===== config.mk =====
export PLATFORM = asap7
export DESIGN_NAME = npcnn_mc_conv_flat
export DESIGN_NICKNAME = d
export VERILOG_FILES = /design/src/rtl/npcnn_mc_conv_if.sv /design/src/rtl/npcnn_mc_conv.sv /design/src/flat_wrapper.sv
export SDC_FILE = /design/constraint.sdc
export NUM_CORES = 2
export LEC_CHECK = 0
export BUFFER_PORTS_ARGS = -buffer_cell BUFx4_ASAP7_75t_R
export CAP_MARGIN = 5
export CORE_MARGIN = 1
export CORE_UTILIZATION = 40
export CORNER = BC
export CTS_BUF_LIST = BUFx4_ASAP7_75t_R
export CTS_CLUSTER_SIZE = 10
export DETAILED_ROUTE_END_ITERATION = 16
export PLACE_DENSITY = 0.58
export SETUP_SLACK_MARGIN = 15.0
export SLEW_MARGIN = 20
export SYNTH_ARGS = -nofsm -noshare
export SYNTH_HDL_FRONTEND = slang
export SYNTH_SLANG_ARGS = --single-unit

===== constraint.sdc =====
# times in ps, capacitances in fF
create_clock -name clk -period 1140 [get_ports clk]
set_clock_uncertainty 10 [all_clocks]
set_input_delay 114 -clock clk [delete_from_list [all_inputs] [get_ports clk]]
set_output_delay 114 -clock clk [all_outputs]
set_load 10 [all_outputs]

===== src/rtl/npcnn_mc_conv_if.sv =====
`default_nettype none
// ============================================================================
// Module   : npcnn_mc_conv_if
// Brief    : Load, start and result-stream bundle of the multi-channel conv engine
// Revision : 1.0
// ============================================================================
interface npcnn_mc_conv_if #(
  parameter int DW    = 8,
  parameter int ACC_W = 20
);
  logic                    a_wr;
  logic [DW-1:0]           a_data;
  logic                    f_wr;
  logic [DW:0]             f_data;
  logic                    go;
  logic                    out_ready;
  logic                    out_valid;
  logic signed [ACC_W-1:0] out;
  logic [7:0]              out_row;
  logic [7:0]              out_col;
  logic                    busy;
  logic                    done;

  modport master (
    output a_wr, a_data, f_wr, f_data, go, out_ready,
    input  out_valid, out, out_row, out_col, busy, done
  );

  modport slave (
    input  a_wr, a_data, f_wr, f_data, go, out_ready,
    output out_valid, out, out_row, out_col, busy, done
  );
endinterface
`default_nettype wire


===== src/rtl/npcnn_mc_conv.sv =====
`default_nettype none
// ============================================================================
// Module   : npcnn_mc_conv
// Brief    : Multi-channel strided/padded 2-D convolution, one MAC per cycle
// Revision : 1.0
// ============================================================================
module npcnn_mc_conv #(
  parameter int DW     = 8,
  parameter int A_SIZE = 6,
  parameter int F_SIZE = 3,
  parameter int CH     = 2,
  parameter int STRIDE = 1,
  parameter int PAD    = 0,
  parameter int ACC_W  = 20
) (
  input  logic              clk,
  input  logic              rst,
  npcnn_mc_conv_if.slave    bus
);
  localparam int O_SIZE = (A_SIZE + 2*PAD - F_SIZE) / STRIDE + 1;
  localparam int A_N    = CH * A_SIZE * A_SIZE;
  localparam int F_N    = CH * F_SIZE * F_SIZE;
  localparam int A_AW   = (A_N > 1) ? $clog2(A_N) : 1;
  localparam int F_AW   = (F_N > 1) ? $clog2(F_N) : 1;
  localparam int PROD_W = 2*DW + 2;
  localparam int SUM_W0 = PROD_W + $clog2(F_N + 1);
  // At least one bit wider than the output so the clamp bounds are representable
  localparam int SUM_W  = (SUM_W0 > ACC_W) ? SUM_W0 : ACC_W + 1;

  localparam logic signed [SUM_W-1:0] SAT_MAX = {{(SUM_W-ACC_W+1){1'b0}}, {(ACC_W-1){1'b1}}};
  localparam logic signed [SUM_W-1:0] SAT_MIN = {{(SUM_W-ACC_W+1){1'b1}}, {(ACC_W-1){1'b0}}};

  localparam logic [1:0] S_IDLE = 2'd0;
  localparam logic [1:0] S_MAC  = 2'd1;
  localparam logic [1:0] S_OUT  = 2'd2;
  localparam logic [1:0] S_DONE = 2'd3;

  logic [DW-1:0]           img_q [A_N];
  logic signed [DW:0]      flt_q [F_N];

  logic [1:0]              state_q, state_d;
  logic [A_AW-1:0]         a_ptr_q, a_ptr_d;
  logic [F_AW-1:0]         f_ptr_q, f_ptr_d;
  logic [7:0]              ch_q, ch_d, fr_q, fr_d, fc_q, fc_d;
  logic [7:0]              r_q, r_d, c_q, c_d;
  logic signed [SUM_W-1:0] acc_q, acc_d;
  logic signed [ACC_W-1:0] out_q, out_d;
  logic [7:0]              row_q, row_d, col_q, col_d;
  logic                    valid_q, valid_d, done_q, done_d;

  int                      w_y, w_x, w_aidx_i;
  logic                    w_inb, w_last, w_final;
  logic [A_AW-1:0]         w_aidx;
  logic [F_AW-1:0]         w_fidx;
  logic [DW-1:0]           w_pix;
  logic signed [PROD_W-1:0] w_prod;
  logic signed [SUM_W-1:0] w_sum;
  logic signed [ACC_W-1:0] w_sat;

  // Padding taps fall outside the stored image and read as zero
  always_comb begin
    w_y      = int'(r_q) * STRIDE + int'(fr_q) - PAD;
    w_x      = int'(c_q) * STRIDE + int'(fc_q) - PAD;
    w_inb    = (w_y >= 0) && (w_y < A_SIZE) && (w_x >= 0) && (w_x < A_SIZE);
    w_aidx_i = int'(ch_q) * A_SIZE * A_SIZE + w_y * A_SIZE + w_x;
    w_aidx   = w_inb ? A_AW'(w_aidx_i) : '0;
    w_fidx   = F_AW'(int'(ch_q) * F_SIZE * F_SIZE + int'(fr_q) * F_SIZE + int'(fc_q));
    w_pix    = w_inb ? img_q[w_aidx] : '0;
    w_prod   = PROD_W'($signed({1'b0, w_pix})) * PROD_W'(flt_q[w_fidx]);
    w_sum    = acc_q + SUM_W'(w_prod);
    if (w_sum > SAT_MAX)      w_sat = SAT_MAX[ACC_W-1:0];
    else if (w_sum < SAT_MIN) w_sat = SAT_MIN[ACC_W-1:0];
    else                      w_sat = w_sum[ACC_W-1:0];
    w_last  = (ch_q == 8'(CH-1)) && (fr_q == 8'(F_SIZE-1)) && (fc_q == 8'(F_SIZE-1));
    w_final = (r_q == 8'(O_SIZE-1)) && (c_q == 8'(O_SIZE-1));
  end

  always_comb begin
    state_d = state_q;
    a_ptr_d = a_ptr_q;
    f_ptr_d = f_ptr_q;
    ch_d    = ch_q;
    fr_d    = fr_q;
    fc_d    = fc_q;
    r_d     = r_q;
    c_d     = c_q;
    acc_d   = acc_q;
    out_d   = out_q;
    row_d   = row_q;
    col_d   = col_q;
    valid_d = valid_q;
    done_d  = 1'b0;
    case (state_q)
      S_IDLE: begin
        if (bus.a_wr) a_ptr_d = (a_ptr_q == A_AW'(A_N-1)) ? '0 : a_ptr_q + 1'b1;
        if (bus.f_wr) f_ptr_d = (f_ptr_q == F_AW'(F_N-1)) ? '0 : f_ptr_q + 1'b1;
        if (bus.go) begin
          state_d = S_MAC;
          a_ptr_d = '0;
          f_ptr_d = '0;
          r_d     = '0;
          c_d     = '0;
          ch_d    = '0;
          fr_d    = '0;
          fc_d    = '0;
          acc_d   = '0;
        end
      end
      S_MAC: begin
        acc_d = w_sum;
        if (fc_q == 8'(F_SIZE-1)) begin
          fc_d = '0;
          if (fr_q == 8'(F_SIZE-1)) begin
            fr_d = '0;
            ch_d = ch_q + 8'd1;
          end else begin
            fr_d = fr_q + 8'd1;
          end
        end else begin
          fc_d = fc_q + 8'd1;
        end
        if (w_last) begin
          ch_d    = '0;
          out_d   = w_sat;
          row_d   = r_q;
          col_d   = c_q;
          valid_d = 1'b1;
          state_d = S_OUT;
        end
      end
      S_OUT: begin
        if (valid_q && bus.out_ready) begin
          valid_d = 1'b0;
          acc_d   = '0;
          if (w_final) begin
            state_d = S_DONE;
            done_d  = 1'b1;
          end else begin
            state_d = S_MAC;
            if (c_q == 8'(O_SIZE-1)) begin
              c_d = '0;
              r_d = r_q + 8'd1;
            end else begin
              c_d = c_q + 8'd1;
            end
          end
        end
      end
      default: state_d = S_IDLE;
    endcase
  end

  always_ff @(posedge clk or posedge rst) begin
    if (rst) begin
      state_q <= S_IDLE;
      a_ptr_q <= '0;
      f_ptr_q <= '0;
      ch_q    <= '0;
      fr_q    <= '0;
      fc_q    <= '0;
      r_q     <= '0;
      c_q     <= '0;
      acc_q   <= '0;
      out_q   <= '0;
      row_q   <= '0;
      col_q   <= '0;
      valid_q <= 1'b0;
      done_q  <= 1'b0;
    end else begin
      state_q <= state_d;
      a_ptr_q <= a_ptr_d;
      f_ptr_q <= f_ptr_d;
      ch_q    <= ch_d;
      fr_q    <= fr_d;
      fc_q    <= fc_d;
      r_q     <= r_d;
      c_q     <= c_d;
      acc_q   <= acc_d;
      out_q   <= out_d;
      row_q   <= row_d;
      col_q   <= col_d;
      valid_q <= valid_d;
      done_q  <= done_d;
    end
  end

  // Storage arrays survive reset; only the write pointers are cleared
  always_ff @(posedge clk) begin
    if (state_q == S_IDLE && bus.a_wr) img_q[a_ptr_q] <= bus.a_data;
    if (state_q == S_IDLE && bus.f_wr) flt_q[f_ptr_q] <= $signed(bus.f_data);
  end

  assign bus.out_valid = valid_q;
  assign bus.out       = out_q;
  assign bus.out_row   = row_q;
  assign bus.out_col   = col_q;
  assign bus.busy      = (state_q != S_IDLE);
  assign bus.done      = done_q;
endmodule
`default_nettype wire


===== src/flat_wrapper.sv =====
// flat-port wrapper written by rule: the top's interface ports become plain ports
module npcnn_mc_conv_flat 
#(
  parameter int DW     = 8,
  parameter int A_SIZE = 6,
  parameter int F_SIZE = 3,
  parameter int CH     = 2,
  parameter int STRIDE = 1,
  parameter int PAD    = 0,
  parameter int ACC_W  = 20
)
  (clk, rst, bus_a_wr, bus_a_data, bus_f_wr, bus_f_data, bus_go, bus_out_ready, bus_out_valid, bus_out, bus_out_row, bus_out_col, bus_busy, bus_done);
  npcnn_mc_conv_if #(.DW(DW), .ACC_W(ACC_W)) bus_i ();
  input  logic clk;
  input  logic rst;
  input wire logic [$bits(bus_i.a_wr)-1:0] bus_a_wr;
  input wire logic [$bits(bus_i.a_data)-1:0] bus_a_data;
  input wire logic [$bits(bus_i.f_wr)-1:0] bus_f_wr;
  input wire logic [$bits(bus_i.f_data)-1:0] bus_f_data;
  input wire logic [$bits(bus_i.go)-1:0] bus_go;
  input wire logic [$bits(bus_i.out_ready)-1:0] bus_out_ready;
  output wire logic [$bits(bus_i.out_valid)-1:0] bus_out_valid;
  output wire logic [$bits(bus_i.out)-1:0] bus_out;
  output wire logic [$bits(bus_i.out_row)-1:0] bus_out_row;
  output wire logic [$bits(bus_i.out_col)-1:0] bus_out_col;
  output wire logic [$bits(bus_i.busy)-1:0] bus_busy;
  output wire logic [$bits(bus_i.done)-1:0] bus_done;
  assign bus_i.a_wr = bus_a_wr;
  assign bus_i.a_data = bus_a_data;
  assign bus_i.f_wr = bus_f_wr;
  assign bus_i.f_data = bus_f_data;
  assign bus_i.go = bus_go;
  assign bus_i.out_ready = bus_out_ready;
  assign bus_out_valid = bus_i.out_valid;
  assign bus_out = bus_i.out;
  assign bus_out_row = bus_i.out_row;
  assign bus_out_col = bus_i.out_col;
  assign bus_busy = bus_i.busy;
  assign bus_done = bus_i.done;
  npcnn_mc_conv #(.DW(DW), .A_SIZE(A_SIZE), .F_SIZE(F_SIZE), .CH(CH), .STRIDE(STRIDE), .PAD(PAD), .ACC_W(ACC_W)) u_core (.clk(clk), .rst(rst), .bus(bus_i));
endmodule

==> impl_metrics.yaml <==
run_status:
  status: "finished, violations left"
  violations: "setup timing"
global_routing:
  grtUsageTotal_pct: 11.1
  grt_first_pass_wirelength_um: 25700
  grt.overflow.total: 0
  grt_max_degree: 78
  grt_pass1_vias: 42600
routing:
  first_pass_iters: 5
  vias_per_cell: 8.09
  wire_per_inst_um: 2.91
  routed_wl_um: 17700
  m2Wirelength_um: 7260
  wl_m3_um: 8290
  vias: 49100
  antenna_left: 0
  routed-wl-m4_um: 1680
  drt_iter0_drc: 918
  drc_errors: 0
synth:
  synth_top_area_share_pct: 31.6
  ys_types: 50
  synth.largest_area_cell: "DFFHQNx1"
  avgSynthCellArea_um2: 0.129
  yosysMostFrequentCell: "AO21x1"
  ys.warnings.count: 1
  synthTopCellsByCount: "AO21x1, NOR2x1, DFFHQNx1, AND2x2, BUFx2"
  ys_ff_latch: 853
  ys_seq_area_share_pct: 38.0
  syn_inst: 5261
  synth_async_sr_flop_share_pct: 13.5
  synth_area_um2: 680
  yosys-top-cells-area: "DFFHQNx1, AO21x1, NOR2x1"
  synth_ff_type: "DFFHQNx1"
clock_tree:
  cts_hold_buf: 0
  cts_sinks: 853
  clk_pin_slew_ps: 13
  root_buffer: "BUFx4"
  insertion_delay_ps: 98
  cts_buffers: 155
  cts.path.max_buffers: 3
  cts_tree: "built"
  cts_htree_levels: 4
sta:
  rsz0062_at_grt: "true"
  fin_crit_ps: 1243
  finalHoldViolCount: 0
  max_freq_mhz: 804
  fin_setup_tns_ps: -2078
  drv_slew: 0
  finalWorstSetupSlack_ps: -103
  worst_pin_slew_ps: 211
  fin_crit_sh_pct: 109
  setup-violations-final: 24
  slew_headroom_pct: 33.9
final_layout:
  nets: 5676
  diodes: 0
  drive_above_1_share_pct: 34.0
  syn_to_final_growth_pct: 8.41
setup_path:
  worst-setup-path-type: "reg2reg"
  arrival_ps: 1312
  cp_num_buf_inv: 7
  critical_path.endpoint_type: "register"
  path_common_cell: "FAx1"
  crit_family: "adder cells"
  slowest_stage: "DFFASRHQNx1"
  cp-start-kind: "register"
  path_max_fanout: 5
  slowest_delay_ps: 49
  cp.required_ps: 1209
floorplanning:
  dieHeight_um: 43.2
  core-area_um2: 1690
  die-area_um2: 1870
  start_util_pct: 40.2
  io_pins: 62
  rows: 152
  fp.dieW_um: 43.2
place:
  dpl.hpwl_um: 11800
  place_congestion: 0.608
  port_buffers: 61
flow_run:
  max_cap_viol_count: 0
worst_hold_path:
  hp-class: "in2reg"
per-stage QoR:
stage	std cells	setup slack, ps	area [µm²]	util, %	hold WS, ps
6_report	6069	-103	737	43.6	29.8
5_1_grt	6069	-140	737	43.6	17.4
3_5_place_dp	5789	-107	709	41.9	33.9
2_1_floorplan	5375	-141	686	-	29.7
4_1_cts	6066	-106	737	43.6	17.0
3_3_place_gp	5789	-99.7	709	41.9	33.2
tightest hold or removal path: stages:
cell and delay [ps]:
BUFx4 16, AO21x1 13, NAND2x1 5
cells in the final DEF (no fill, tap or decap), types with 24 or more instances in the layout:
cell type / Yosys / final
AO32x1: 32 / 32
DFFASRHQNx1: 115 / 115
OA21x2: 188 / 188
AO31x2: 24 / 24
OR4x1: 43 / 41
BUFx4: 0 / 290
FAx1: 68 / 68
AND2x2: 425 / 423
AND5x1: 27 / 25
AND3x1: 110 / 108
NAND2x1: 179 / 177
INVx1: 217 / 212
OA211x2: 179 / 179
MAJx2: 28 / 28
XNOR2x2: 110 / 110
NOR2x1: 770 / 769
DFFHQNx1: 738 / 738
BUFx6f: 6 / 56
OAI21x1: 33 / 33
AO22x1: 25 / 24
AO21x1: 951 / 951
XOR2x2: 42 / 42
OA22x2: 51 / 51
AND4x1: 49 / 48
OR2x2: 83 / 82
OR3x1: 184 / 183
TIEHIx1: 1 / 115
BUFx3: 22 / 370
path summary, 6_finish.rpt:
kind | startpoint | end | slack [ps] | depth (start not counted)
max | u_core.fr_q[0]$_DFFE_PP0P_ | u_core.bus.out[1]$_DFFE_PP0P_ | -103 | 52
max reg2reg | u_core.fr_q[0]$_DFFE_PP0P_ | u_core.bus.out[1]$_DFFE_PP0P_ | -103 | 52
min reg2reg | u_core.acc_q[22]$_DFFE_PP0P_ | u_core.acc_q[22]$_DFFE_PP0P_ | 35 | 1
min | bus_out_ready | u_core.bus.out_valid$_DFFE_PP0P_ | 30 | 3
max in group asynchronous | rst | u_core.a_ptr_q[4]$_DFFE_PP0P_ | 945 | 3
min in group asynchronous | rst | u_core.bus.out[8]$_DFFE_PP0P_ | 42 | 2
state kept, by name, indices dropped and copies added (netlist names):
signal,flops
u_core.a_ptr_q,7
u_core.acc_q,23
u_core.bus.done,1
u_core.bus.out,20
u_core.bus.out_col,8
u_core.bus.out_row,8
u_core.bus.out_valid,1
u_core.c_q,8
u_core.ch_q,8
u_core.f_ptr_q,5
u_core.fc_q,8
u_core.flt_q,162
u_core.fr_q,8
u_core.img_q,576
u_core.r_q,8
u_core.state_q,2
final cells by class:
type	count	area [µm²]
Fill cell	8531	954
Multi-Input combinational cell	3751	380
Sequential cell	853	259
Timing Repair Buffer	492	47.2
Clock buffer	228	23.3
Tap cell	381	11.1
Inverter	217	9.59
Tie cell	115	5.03
Clock inverter	32	2.78
layer usage:
layer  share of wire (%)  up-vias  global-route usage, %
M5                   2.4        0                   2.18
M6                     0        0                      0
M1                     -    18300                      -
M4                   9.5      365                   2.66
M7                     0        -                      0
M3                    47     2736                   21.8
M2                    41    27600                   27.8
cells by family after synthesis:
| logic type | synth area share, % |
|---|---|
| compound gates | 24.5 |
| xor+xnor | 3.69 |
| fa+ha+maj | 2.58 |
| buf+inv | 6.28 |
| flops | 38.0 |
| other cells | 0.00643 |
| simple gates | 24.9 |
repair_timing:
action | 4_1_cts | 5_1_grt
cloned | 3 | 0
pin swaps | 40 | 12
hold endpoints to repair | 0 | 0
setup buffers | 14 | 3
setup endpoints to repair | 27 | 28
resized for setup | 10 | 9
Power is left out: the tool's default activity adds up to more than one toggle a clock period on the data nets, which glitch-free logic cannot reach.
